This design was run with modified .lib files in place of the original ASAP7 PDK's. Gate delays, capacitances and power were changed (see the excerpt below), so these are not the results of the original ASAP7. The PDK's .lef, .gds and wire RC files are unchanged.

[config.mk]
export PLATFORM = asap7
export DESIGN_NAME = sha_stream_adapter
export DESIGN_NICKNAME = d
export VERILOG_FILES = /design/src/rtl/sha_stream_adapter.sv
export SDC_FILE = /design/constraint.sdc
export NUM_CORES = 2
export LEC_CHECK = 0
export BC_NLDM_LIB_FILES = /design/modified/asap7sc7p5t_AO_RVT_FF_nldm_211120.lib /design/modified/asap7sc7p5t_INVBUF_RVT_FF_nldm_220122.lib /design/modified/asap7sc7p5t_OA_RVT_FF_nldm_211120.lib /design/modified/asap7sc7p5t_SIMPLE_RVT_FF_nldm_211120.lib /design/modified/asap7sc7p5t_SEQ_RVT_FF_nldm_220123.lib
export BUFFER_PORTS_ARGS = -buffer_cell BUFx2_ASAP7_75t_R
export CAP_MARGIN = 20
export CORE_ASPECT_RATIO = 0.5
export CORE_UTILIZATION = 42
export CORNER = BC
export CTS_BUF_LIST = BUFx4_ASAP7_75t_R BUFx8_ASAP7_75t_R
export DETAILED_ROUTE_END_ITERATION = 12
export GPL_ROUTABILITY_DRIVEN = 1
export PLACE_DENSITY_LB_ADDON = 0.25
export SYNTH_ARGS = -nofsm -noshare
export SYNTH_HDL_FRONTEND = slang
export SYNTH_SLANG_ARGS = --single-unit
[constraint.sdc]
# times in ps, capacitances in fF
create_clock -name clk -period 340 [get_ports clk]
set_input_delay 51 -clock clk [delete_from_list [all_inputs] [get_ports clk]]
set_output_delay 51 -clock clk [all_outputs]
set_load 5 [all_outputs]
[src/rtl/sha_stream_adapter.sv]
// Byte-stream adapter around the SHA top: packs NL input bytes into the message array,
// starts the core, captures the digest and streams it out MSB-byte first.
module sha_stream_adapter #(
    parameter int unsigned NL = 64,
    parameter int unsigned NK = 256
) (
    input  logic                 clk,
    input  logic                 rst,
    input  logic [7:0]           s_data,
    input  logic                 s_valid,
    output logic                 s_ready,
    output logic [NL-1:0][7:0]   core_data,
    output logic                 core_enable,
    input  logic [NK-1:0]        core_hash,
    input  logic                 core_ready,
    output logic [7:0]           m_data,
    output logic                 m_valid,
    input  logic                 m_ready,
    output logic                 m_last,
    output logic                 busy
);

    localparam int unsigned NB = NK / 8;
    localparam int unsigned WW = (NL > 1) ? $clog2(NL) : 1;
    localparam int unsigned RW = (NB > 1) ? $clog2(NB) : 1;
    localparam logic [WW-1:0] WLast = WW'(NL - 1);
    localparam logic [RW-1:0] RLast = RW'(NB - 1);

    typedef enum logic [1:0] {StFill, StStart, StWait, StDrain} state_t;

    state_t               state_q;
    logic [WW-1:0]        wr_ptr_q;
    logic [RW-1:0]        rd_ptr_q;
    logic [NL-1:0][7:0]   msg_q;
    logic [NK-1:0]        hash_q;

    always_ff @(posedge clk) begin
        if (!rst) begin
            state_q  <= StFill;
            wr_ptr_q <= '0;
            rd_ptr_q <= '0;
            msg_q    <= '0;
            hash_q   <= '0;
        end else begin
            unique case (state_q)
                StFill: begin
                    if (s_valid) begin
                        msg_q[wr_ptr_q] <= s_data;
                        if (wr_ptr_q == WLast) begin
                            wr_ptr_q <= '0;
                            state_q  <= StStart;
                        end else begin
                            wr_ptr_q <= wr_ptr_q + 1'b1;
                        end
                    end
                end
                // Ready seen here may be left over from the previous message.
                StStart: state_q <= StWait;
                StWait: begin
                    if (core_ready) begin
                        hash_q   <= core_hash;
                        rd_ptr_q <= '0;
                        state_q  <= StDrain;
                    end
                end
                StDrain: begin
                    if (m_ready) begin
                        if (rd_ptr_q == RLast) begin
                            rd_ptr_q <= '0;
                            state_q  <= StFill;
                        end else begin
                            rd_ptr_q <= rd_ptr_q + 1'b1;
                        end
                    end
                end
                default: state_q <= StFill;
            endcase
        end
    end

    // Outputs are pure state decodes, forced low while reset is applied.
    always_comb begin
        s_ready     = rst && (state_q == StFill);
        core_enable = rst && (state_q == StStart);
        m_valid     = rst && (state_q == StDrain);
        busy        = rst && (state_q != StFill);
        m_last      = m_valid && (rd_ptr_q == RLast);
        m_data      = hash_q[8 * (NB - 1 - int'(rd_ptr_q)) +: 8];
        core_data   = msg_q;
    end

endmodule
[asap7_excerpts/config.mk]
# Some lines of asap7/config.mk
# The design's config.mk overrides what is set with ?=.
export DONT_USE_CELLS          = *x1p*_ASAP7* *xp*_ASAP7*
export DONT_USE_CELLS          += SDF* ICG*
export IO_PLACER_H             ?= M4
export IO_PLACER_V             ?= M5
export MIN_ROUTING_LAYER       ?= M2
export MIN_CLK_ROUTING_LAYER   ?= M4
export MAX_ROUTING_LAYER       ?= M7
[asap7_excerpts/tech.lef]
# Some lines of asap7/lef/asap7_tech_1x_201209.lef
LAYER M1
  TYPE ROUTING ;
  DIRECTION VERTICAL ;
  PITCH 0.036 ;
  WIDTH 0.018 ;
END M1
LAYER M2
  TYPE ROUTING ;
  DIRECTION HORIZONTAL ;
  WIDTH 0.018 ;
  PITCH 0.045 0.036 ;
END M2
LAYER M3
  TYPE ROUTING ;
  DIRECTION VERTICAL ;
  PITCH 0.036 ;
  WIDTH 0.018 ;
END M3
LAYER M4
  TYPE ROUTING ;
  DIRECTION HORIZONTAL ;
  PITCH 0.048 ;
  WIDTH 0.024 ;
END M4
LAYER M5
  TYPE ROUTING ;
  DIRECTION VERTICAL ;
  PITCH 0.048 ;
  WIDTH 0.024 ;
END M5
LAYER M6
  TYPE ROUTING ;
  DIRECTION HORIZONTAL ;
  PITCH 0.064 ;
  WIDTH 0.032 ;
END M6
LAYER M7
  TYPE ROUTING ;
  DIRECTION VERTICAL ;
  PITCH 0.064 ;
  WIDTH 0.032 ;
  TYPE ROUTING ;
  DIRECTION VERTICAL ;
END M7
# Some lines of asap7/lef/asap7sc7p5t_28_R_1x_220121a.lef
SITE asap7sc7p5t
  CLASS CORE ;
  SIZE 0.054 BY 0.270 ;
END asap7sc7p5t
[asap7_excerpts/setRC.tcl]
# Some lines of asap7/setRC.tcl
# Resistance in kohm and capacitance in fF, per um of wire. Final timing uses extracted values instead.
set_layer_rc -layer M2 -resistance 4.62311E-02 -capacitance 1.84542E-01
set_layer_rc -layer M3 -resistance 3.63251E-02 -capacitance 1.53955E-01
set_layer_rc -layer M4 -resistance 2.03083E-02 -capacitance 1.89434E-01
set_layer_rc -layer M5 -resistance 1.93005E-02 -capacitance 1.71593E-01
set_layer_rc -layer M6 -resistance 1.18619E-02 -capacitance 1.76146E-01
set_layer_rc -layer M7 -resistance 1.25311E-02 -capacitance 1.47030E-01
set_wire_rc -signal -resistance 3.23151E-02 -capacitance 1.73323E-01
set_wire_rc -clock -resistance 5.13971E-02 -capacitance 1.44549E-01
[asap7_excerpts/modified/cells.lib]
/* modified .lib: these are not the original PDK's values */
/* Excerpt of the modified library that the flow read. It holds, for a selection of cell families,
   the type with the most total area after synthesis. It also covers part of the worst setup path
   after synthesis. Delay tables are given for some arcs of that path, cut to the rows and columns
   near its slews and loads. Where several tables fit an arc's edges, the slowest sets its delay;
   tables that set no delay on this path are left out. The other tables are samples, cut to their
   first index points. Units and nominal conditions, the same in each file, are given once.
   Everything else is left out. */
/* /design/modified/asap7sc7p5t_AO_RVT_FF_nldm_211120.lib (modified) */
library (asap7sc7p5t_AO_RVT_FF_nldm_211120) {
  delay_model : table_lookup;
  capacitive_load_unit (1,ff);
  leakage_power_unit : "1pW";
  time_unit : "1ps";
  voltage_unit : "1V";
  input_threshold_pct_fall : 50;
  input_threshold_pct_rise : 50;
  nom_voltage : 0.77;
  output_threshold_pct_fall : 50;
  output_threshold_pct_rise : 50;
  slew_lower_threshold_pct_fall : 10;
  slew_lower_threshold_pct_rise : 10;
  slew_upper_threshold_pct_fall : 90;
  slew_upper_threshold_pct_rise : 90;
  lu_table_template (delay_template_7x7_x1) {
    variable_1 : input_net_transition;
    variable_2 : total_output_net_capacitance;
  }
  cell (AO21x1_ASAP7_75t_R) {
    area : 0.08748;
    leakage_power () {
      value : 60.6912;
    }
    pin (Y) {
      direction : output;
      function : "(A1 * A2) + (B)";
    }
    pin (A1) {
      direction : input;
      capacitance : 0.75021;
    }
    pin (A2) {
      direction : input;
      capacitance : 0.767349;
    }
    pin (B) {
      direction : input;
      capacitance : 0.7677;
    }
  }
  cell (AO221x1_ASAP7_75t_R) {
    area : 0.1458;
    pin (Y) {
      direction : output;
      function : "(A1 * A2) + (B1 * B2) + (C)";
      timing () {
        related_pin : "B1";
        timing_sense : positive_unate;
        timing_type : combinational;
        when : "(A1 * !A2 * B2 * !C)";
        cell_fall (delay_template_7x7_x1) {
          index_1 ("5, 10, 20");
          index_2 ("2.88, 5.76");
          values ( \
            "22.6587, 29.1395", \
            "23.7352, 30.2313", \
            "26.189, 32.625" \
          );
        }
      }
    }
    pin (A1) {
      direction : input;
      capacitance : 0.634522;
    }
    pin (A2) {
      direction : input;
      capacitance : 0.593157;
    }
    pin (B1) {
      direction : input;
      capacitance : 0.690226;
    }
    pin (B2) {
      direction : input;
      capacitance : 0.650479;
    }
    pin (C) {
      direction : input;
      capacitance : 0.646639;
    }
  }
}
/* /design/modified/asap7sc7p5t_INVBUF_RVT_FF_nldm_220122.lib (modified) */
library (asap7sc7p5t_INVBUF_RVT_FF_nldm_211120) {
  lu_table_template (delay_template_7x7_x1) {
    variable_1 : input_net_transition;
    variable_2 : total_output_net_capacitance;
  }
  cell (BUFx2_ASAP7_75t_R) {
    area : 0.0729;
    leakage_power () {
      value : 95.6765;
    }
    pin (Y) {
      direction : output;
      function : "A";
      timing () {
        related_pin : "A";
        timing_sense : positive_unate;
        timing_type : combinational;
        cell_fall (delay_template_7x7_x1) {
          index_1 ("20, 40");
          index_2 ("2.88, 5.76, 11.52");
          values ( \
            "16.5073, 19.5763, 25.1635", \
            "20.4633, 23.6369, 29.2975" \
          );
        }
      }
    }
    pin (A) {
      direction : input;
      capacitance : 0.519338;
    }
  }
  cell (INVx1_ASAP7_75t_R) {
    area : 0.04374;
    leakage_power () {
      value : 37.1825;
    }
    pin (Y) {
      direction : output;
      function : "!A";
      timing () {
        related_pin : "A";
        timing_sense : negative_unate;
        timing_type : combinational;
        cell_rise (delay_template_7x7_x1) {
          index_1 ("5, 10");
          index_2 ("0.72, 1.44");
          values ( \
            "4.58177, 6.32393", \
            "5.88563, 7.80744" \
          );
        }
      }
    }
    pin (A) {
      direction : input;
      capacitance : 0.594833;
    }
  }
}
/* /design/modified/asap7sc7p5t_OA_RVT_FF_nldm_211120.lib (modified) */
library (asap7sc7p5t_OA_RVT_FF_nldm_211120) {
  lu_table_template (delay_template_7x7_x1) {
    variable_1 : input_net_transition;
    variable_2 : total_output_net_capacitance;
  }
  power_lut_template (power_template_7x7_x1) {
    variable_1 : input_transition_time;
    variable_2 : total_output_net_capacitance;
  }
  cell (OA211x2_ASAP7_75t_R) {
    area : 0.11664;
    leakage_power () {
      value : 114.265;
    }
    pin (Y) {
      direction : output;
      function : "(A1 * B * C) + (A2 * B * C)";
      timing () {
        related_pin : "B";
        timing_sense : positive_unate;
        timing_type : combinational;
        when : "(A1 * A2 * C)";
        cell_fall (delay_template_7x7_x1) {
          index_1 ("20, 40");
          index_2 ("1.44, 2.88, 5.76");
          values ( \
            "38.4584, 42.1156, 47.9391", \
            "47.2977, 50.9139, 56.7304" \
          );
        }
      }
      internal_power () {
        related_pin : "C";
        when : "(!A1 * A2 * B)";
        rise_power (power_template_7x7_x1) {
          index_1 ("5, 10, 20");
          index_2 ("1.44, 2.88");
          values ( \
            "0.191078, 0.196073", \
            "0.189306, 0.194132", \
            "0.187107, 0.191184" \
          );
        }
      }
    }
    pin (A1) {
      direction : input;
      capacitance : 0.579048;
    }
    pin (A2) {
      direction : input;
      capacitance : 0.610348;
    }
    pin (B) {
      direction : input;
      capacitance : 0.467608;
    }
    pin (C) {
      direction : input;
      capacitance : 0.478569;
    }
  }
}
/* /design/modified/asap7sc7p5t_SIMPLE_RVT_FF_nldm_211120.lib (modified) */
library (asap7sc7p5t_SIMPLE_RVT_FF_nldm_250407) {
  lu_table_template (delay_template_7x7) {
    variable_1 : input_net_transition;
    variable_2 : total_output_net_capacitance;
  }
  power_lut_template (power_template_7x7) {
    variable_1 : input_transition_time;
    variable_2 : total_output_net_capacitance;
  }
  cell (AND2x2_ASAP7_75t_R) {
    area : 0.08748;
    cell_leakage_power : 77.6811;
    leakage_power () {
      value : 77.6811;
    }
    pin (Y) {
      direction : output;
      function : "(A * B)";
      timing () {
        related_pin : "A";
        timing_sense : positive_unate;
        timing_type : combinational;
        cell_fall (delay_template_7x7) {
          index_1 ("5, 10, 20");
          index_2 ("2.88, 5.76, 11.52");
          values ( \
            "22.4995, 27.562, 36.7752", \
            "24.7449, 29.8134, 39.037", \
            "29.1365, 34.2104, 43.4523" \
          );
        }
      }
    }
    pin (A) {
      direction : input;
      capacitance : 0.656011;
    }
    pin (B) {
      direction : input;
      capacitance : 0.669333;
    }
  }
  cell (NAND2x1_ASAP7_75t_R) {
    area : 0.08748;
    cell_leakage_power : 61.3392;
    leakage_power () {
      value : 61.3392;
    }
    pin (Y) {
      direction : output;
      function : "(!A) + (!B)";
      timing () {
        related_pin : "A";
        timing_sense : negative_unate;
        timing_type : combinational;
        cell_rise (delay_template_7x7) {
          index_1 ("5, 10");
          index_2 ("0.72, 1.44, 2.88");
          values ( \
            "6.7468, 8.48876, 11.8749", \
            "8.17276, 9.92513, 13.3343" \
          );
        }
      }
      internal_power () {
        related_pin : "B";
        rise_power (power_template_7x7) {
          index_1 ("5, 10, 20");
          index_2 ("0.72, 1.44");
          values ( \
            "0.32892, 0.359616", \
            "0.299994, 0.326626", \
            "0.289768, 0.3057" \
          );
        }
      }
    }
    pin (A) {
      direction : input;
      capacitance : 1.06819;
    }
    pin (B) {
      direction : input;
      capacitance : 1.06974;
    }
  }
  cell (NOR2x1_ASAP7_75t_R) {
    area : 0.08748;
    cell_leakage_power : 50.4602;
    leakage_power () {
      value : 50.4602;
    }
    pin (Y) {
      direction : output;
      function : "(!A * !B)";
      timing () {
        related_pin : "A";
        timing_sense : negative_unate;
        timing_type : combinational;
        cell_rise (delay_template_7x7) {
          index_1 ("5, 10");
          index_2 ("0.72, 1.44, 2.88");
          values ( \
            "6.10934, 7.81028, 11.1371", \
            "7.20671, 8.96194, 12.3054" \
          );
        }
      }
    }
    pin (A) {
      direction : input;
      capacitance : 1.22017;
    }
    pin (B) {
      direction : input;
      capacitance : 1.23669;
    }
  }
  cell (OR3x1_ASAP7_75t_R) {
    area : 0.08748;
    cell_leakage_power : 59.7015;
    leakage_power () {
      value : 59.7015;
    }
    pin (Y) {
      direction : output;
      function : "(A) + (B) + (C)";
    }
    pin (A) {
      direction : input;
      capacitance : 0.62101;
    }
    pin (B) {
      direction : input;
      capacitance : 0.582528;
    }
    pin (C) {
      direction : input;
      capacitance : 0.613955;
    }
  }
  cell (OR4x1_ASAP7_75t_R) {
    area : 0.10206;
    pin (Y) {
      direction : output;
      function : "(A) + (B) + (C) + (D)";
      timing () {
        related_pin : "D";
        timing_sense : positive_unate;
        timing_type : combinational;
        cell_fall (delay_template_7x7) {
          index_1 ("10, 20, 40");
          index_2 ("0.72, 1.44");
          values ( \
            "23.9079, 26.5247", \
            "25.2785, 27.9025", \
            "27.4412, 30.1209" \
          );
        }
      }
    }
    pin (A) {
      direction : input;
      capacitance : 0.624084;
    }
    pin (B) {
      direction : input;
      capacitance : 0.582963;
    }
    pin (C) {
      direction : input;
      capacitance : 0.581717;
    }
    pin (D) {
      direction : input;
      capacitance : 0.598921;
    }
  }
  cell (XNOR2x1_ASAP7_75t_R) {
    area : 0.17496;
    cell_leakage_power : 116.498;
    leakage_power () {
      value : 116.498;
    }
    pin (Y) {
      direction : output;
      function : "(A * B) + (!A * !B)";
      timing () {
        related_pin : "A";
        timing_sense : non_unate;
        timing_type : combinational;
        cell_rise (delay_template_7x7) {
          index_1 ("5, 10");
          index_2 ("0.72, 1.44");
          values ( \
            "10.6753, 13.5278", \
            "12.9334, 15.7321" \
          );
        }
      }
    }
    pin (A) {
      direction : input;
      capacitance : 1.91659;
    }
    pin (B) {
      direction : input;
      capacitance : 1.93713;
    }
  }
}
/* /design/modified/asap7sc7p5t_SEQ_RVT_FF_nldm_220123.lib (modified) */
library (asap7sc7p5t_SEQ_RVT_FF_nldm_220123) {
  lu_table_template (delay_template_7x7) {
    variable_1 : input_net_transition;
    variable_2 : total_output_net_capacitance;
  }
  power_lut_template (passive_power_template_7x1) {
    variable_1 : input_transition_time;
  }
  cell (DFFHQNx1_ASAP7_75t_R) {
    area : 0.2916;
    leakage_power () {
      value : 103.982;
    }
    pin (QN) {
      direction : output;
      function : "IQN";
      timing () {
        related_pin : "CLK";
        timing_sense : non_unate;
        timing_type : rising_edge;
        cell_fall (delay_template_7x7) {
          index_1 ("5, 10, 20");
          index_2 ("1.44, 2.88");
          values ( \
            "47.5994, 55.2821", \
            "49.6317, 57.3163", \
            "53.244, 60.9205" \
          );
        }
      }
    }
    pin (CLK) {
      direction : input;
      capacitance : 0.584651;
      internal_power () {
        when : "(!D * !QN)";
        fall_power (passive_power_template_7x1) {
          index_1 ("5, 10");
          values ( \
            "0.781034, 0.774729" \
          );
        }
      }
    }
    pin (D) {
      direction : input;
      capacitance : 0.695912;
    }
    ff (IQN,IQNN) {
      clocked_on : "CLK";
      next_state : "!D";
    }
  }
}
# results with the modified .lib
Cells and area after synthesis, for the excerpt's cell types:

Cells by type
* DFFHQNx1: count 781, area 227.740 sq um
* OA211x2: count 852, area 99.377 sq um
* NAND2x1: count 597, area 52.226 sq um
* AO21x1: count 322, area 28.169 sq um
* INVx1: count 600, area 26.244 sq um
* BUFx2: count 310, area 22.599 sq um
* AND2x2: count 57, area 4.986 sq um
* OR3x1: count 46, area 4.024 sq um
* OR4x1: count 20, area 2.041 sq um
* AO221x1: count 6, area 0.875 sq um
* NOR2x1: count 4, area 0.350 sq um
* XNOR2x1: count 1, area 0.175 sq um
* types not in the excerpt (27): count 209, area 24.699 sq um
* total: count 3805, area 493.504 sq um

Cell delays on the worst setup path before layout:

Ideal clock, no wire load.

* path type: register -> output
* clock arrival at the launching flip-flop: 0.0 ps

Arc by arc
* DFFHQNx1: arc CLK -> QN, transitions rise -> fall, input slew 0.0 ps, load capacitance 1.76 fF, arc delay 47.3 ps
* BUFx2: arc A -> Y, transitions fall -> fall, input slew 25.2 ps, load capacitance 5.72 fF, arc delay 20.6 ps
* AND2x2: arc A -> Y, transitions fall -> fall, input slew 14.2 ps, load capacitance 9.35 fF, arc delay 37.4 ps
* OA211x2: arc B -> Y, transitions fall -> fall, input slew 34.5 ps, load capacitance 0.60 fF, arc delay 42.8 ps
* OR4x1: arc D -> Y, transitions fall -> fall, input slew 11.6 ps, load capacitance 0.69 fF, arc delay 24.0 ps
* AO221x1: arc B1 -> Y, transitions fall -> fall, input slew 8.9 ps, load capacitance 5.00 fF, arc delay 28.3 ps

* data arrival time: 200.3 ps
* required time: 289.0 ps
* slack: 88.7 ps

# results with the modified .lib
==> flow_summary.json <==
{
  "grt_overflow_total": 0,
  "hold_path_startpoint": "core_hash[130]",
  "synth_compound_gate_area_share": 0.275,
  "hp-class": "input port to flop",
  "reg2reg_from": "state_q[0]",
  "place_area_um2": 538,
  "core_area_mm2": 0.00116,
  "cts_tree": "done",
  "min_to": "hash_q[130]",
  "gp_congestion": 0.590,
  "synth_area_leader_cell": "DFFHQNx1",
  "leakagePower_nw": 355,
  "dp_hpwl_um": 10400,
  "ant_nets": 0,
  "drtIter0Drc": 1121,
  "p_per_area_mw_per_mm2": 11600,
  "ys_ff_latch": 781,
  "cp-end-kind": "output pin",
  "fin_crit_sh": 0.984,
  "clkTransAtPathRegs_ps": 10,
  "numPortBuffers": 793,
  "r2r_end": "core_data[356]",
  "die_y_um": 26.2,
  "synth.distinct_cells": 39,
  "final_area_um2": 563,
  "async_reset_ff_frac": 0,
  "start_util": 0.424,
  "final_common_cell": "OA211x2",
  "yosys.area_share.simple": 0.146,
  "yosysTopAreaCellShare": 0.461,
  "setup_viol": 0,
  "fill_cells": 5969,
  "hold_ws_ps": 12.2,
  "syn_avg_cell_area_um2": 0.130,
  "cts_made_buffers": 95,
  "drv_slew": 0,
  "cp-start-kind": "flop",
  "placed_cells": 4540,
  "synth_area_leaders": "DFFHQNx1 46%, OA211x2 20%, NAND2x1 11%, AO21x1 5.7%, INVx1 5.3%",
  "dieArea_mm2": 0.00132,
  "clk_latency_ps": 59,
  "cp_data_required_time_ps": 289,
  "fin_cells": 4718,
  "synth_comb_area_leader": "compound AO/OA/AOI/OAI gates",
  "layout_common_cells": "852 x OA211x2, 784 x BUFx2, 780 x DFFHQNx1",
  "rsz0062_at_grt": "yes",
  "critPathMaxFanout": 35,
  "first_pass_iters": 7,
  "cap_violations": 0,
  "irDropWorstVdd_uv": 3820,
  "cp.arrival_ps": 284,
  "ff2ff_path_depth": 5,
  "wire_per_inst_um": 3.12,
  "fp-row-count": 89,
  "num_io_pins": 794,
  "h-tree-depth": 3,
  "cts_hold_buf": 0,
  "fin_util": 0.484,
  "worstMarginPinSlew_ps": 238,
  "ys_warn_count": 1,
  "clock_skew_ps": 4.20,
  "synth-adder-area-share": 0,
  "drc_errors": 0,
  "clockRootBuffer": "BUFx8",
  "synth-seq-area-share": 0.461,
  "rrSetupSlack_ps": 61,
  "grt_max_degree": 121,
  "nNetsFinal": 4699,
  "diodes": 0,
  "min_period_ps": 335,
  "grt_pass1_vias": 34047,
  "cts_sinks": 781,
  "clockBufferDepth": 3,
  "routed_wl_um": 14700,
  "clock.fmax_mhz": 2990,
  "grt_pass1_wl_um": 21000,
  "viasPerCell": 8.15,
  "synth_fp_nets": 4074,
  "dieWidth_um": 50.5,
  "drive_gt1_frac": 0.454,
  "syn_area_um2": 494,
  "grtUsageTotal": 0.128,
  "synthFlopType": "DFFHQNx1",
  "outcome": "completed",
  "hold_violations": 0,
  "vias": 38473,
  "synth-xor-area-share": 0.000680,
  "slew_headroom": 0.257,
  "hold_depth": 2,
  "synthCells": 3805,
  "area_growth_pct": 14.1,
  "worstSetupPathType": "flop to output pin"
}
[synth_stat cells, drive strengths merged, types with 9 or more instances]
| library cell | n |
|---|---|
| AND2 | 58 |
| AND3 | 19 |
| AO21 | 322 |
| AOI221 | 21 |
| BUF | 391 |
| DFFHQN | 781 |
| INV | 606 |
| NAND2 | 613 |
| OA21 | 9 |
| OA211 | 852 |
| OR2 | 27 |
| OR3 | 46 |
| OR4 | 21 |
[flip-flops by register name, summed over array words and instances (netlist names)]
register,count
core_data,512
hash_q,256
rd_ptr_q,5
state_q,2
wr_ptr_q,6
[report_power, final]
part           switching [mW]  total (mW)  internal [mW]  leakage (nW)
logic                   0.186       0.277         0.0912           247
registers             0.00265        3.74           3.74          89.0
clock network            1.36        2.53           1.17          18.2
total                    1.54        6.55           5.00           355
[per-stage QoR]
stage / TNS (ps) / setup slack, ps / power, mW
finish: 0 / 5.38 / 6.55
global route: -34.9 / -5.02 / 6.68
CTS: -1.60 / -0.794 / 6.56
detailed placement: 0 / 47.2 / 4.12
global placement: 0 / 45.5 / 4.12
floorplan: 0 / 88.7 / 4.02
[repair_timing]
item | in CTS | in global routing
resized for setup | 59 | 16
gates cloned | 8 | 1
pin swaps | 3 | 12
setup buffers | 5 | 2
endpoints found under the setup margin | 8 | 8
[final cells by class]
class | count | area [µm²] | area share
flip-flops and latches | 781 | 228 | 0.405
repair buffers | 919 | 72.6 | 0.129
well taps | 223 | 6.50 | 0.0116
clock buffers | 97 | 17.0 | 0.0301
inverters | 606 | 26.7 | 0.0474
clock inverters | 65 | 3.40 | 0.00603
multi-input cells | 2027 | 209 | 0.371
[worst max-delay path, cell delays in order, from the launching register on]
cell	delay [ps]
DFFHQNx3	65
BUFx6f	16
BUFx16f	13
AND2x2	33
AO21x1	15
AOI221x1	10
AO221x1	19
OA21x2	24
BUFx3	15
[worst max-delay path by stage]
stage	startpoint	to	slack, ps	cells past startpoint
floorplan	rd_ptr_q[1]	m_data[7]	89	5
global placement	rd_ptr_q[1]	m_data[7]	45	6
detailed placement	rd_ptr_q[0]	m_data[7]	47	8
CTS	rd_ptr_q[0]	m_data[5]	-0.8	9
global route	rd_ptr_q[0]	m_data[4]	-5	9
finish	rd_ptr_q[0]	m_data[3]	5	8
[per-layer routing]
layer / track usage / wire (µm) / up-vias
M7: 0.000710 / 9 / -
M1: - / - / 14015
M2: 0.269 / 5210 / 21034
M6: 0.000746 / 8 / 4
M3: 0.273 / 7480 / 2537
M4: 0.0299 / 1090 / 871
M5: 0.0477 / 924 / 12
[logic make-up after synthesis]
logic type | Yosys count
AO/OA/AOI/OAI | 1226
flip-flops | 781
buffers and inverters | 997
AND/OR/NAND/NOR | 799
XOR/XNOR | 2
Power figures use the tool's default switching activity.
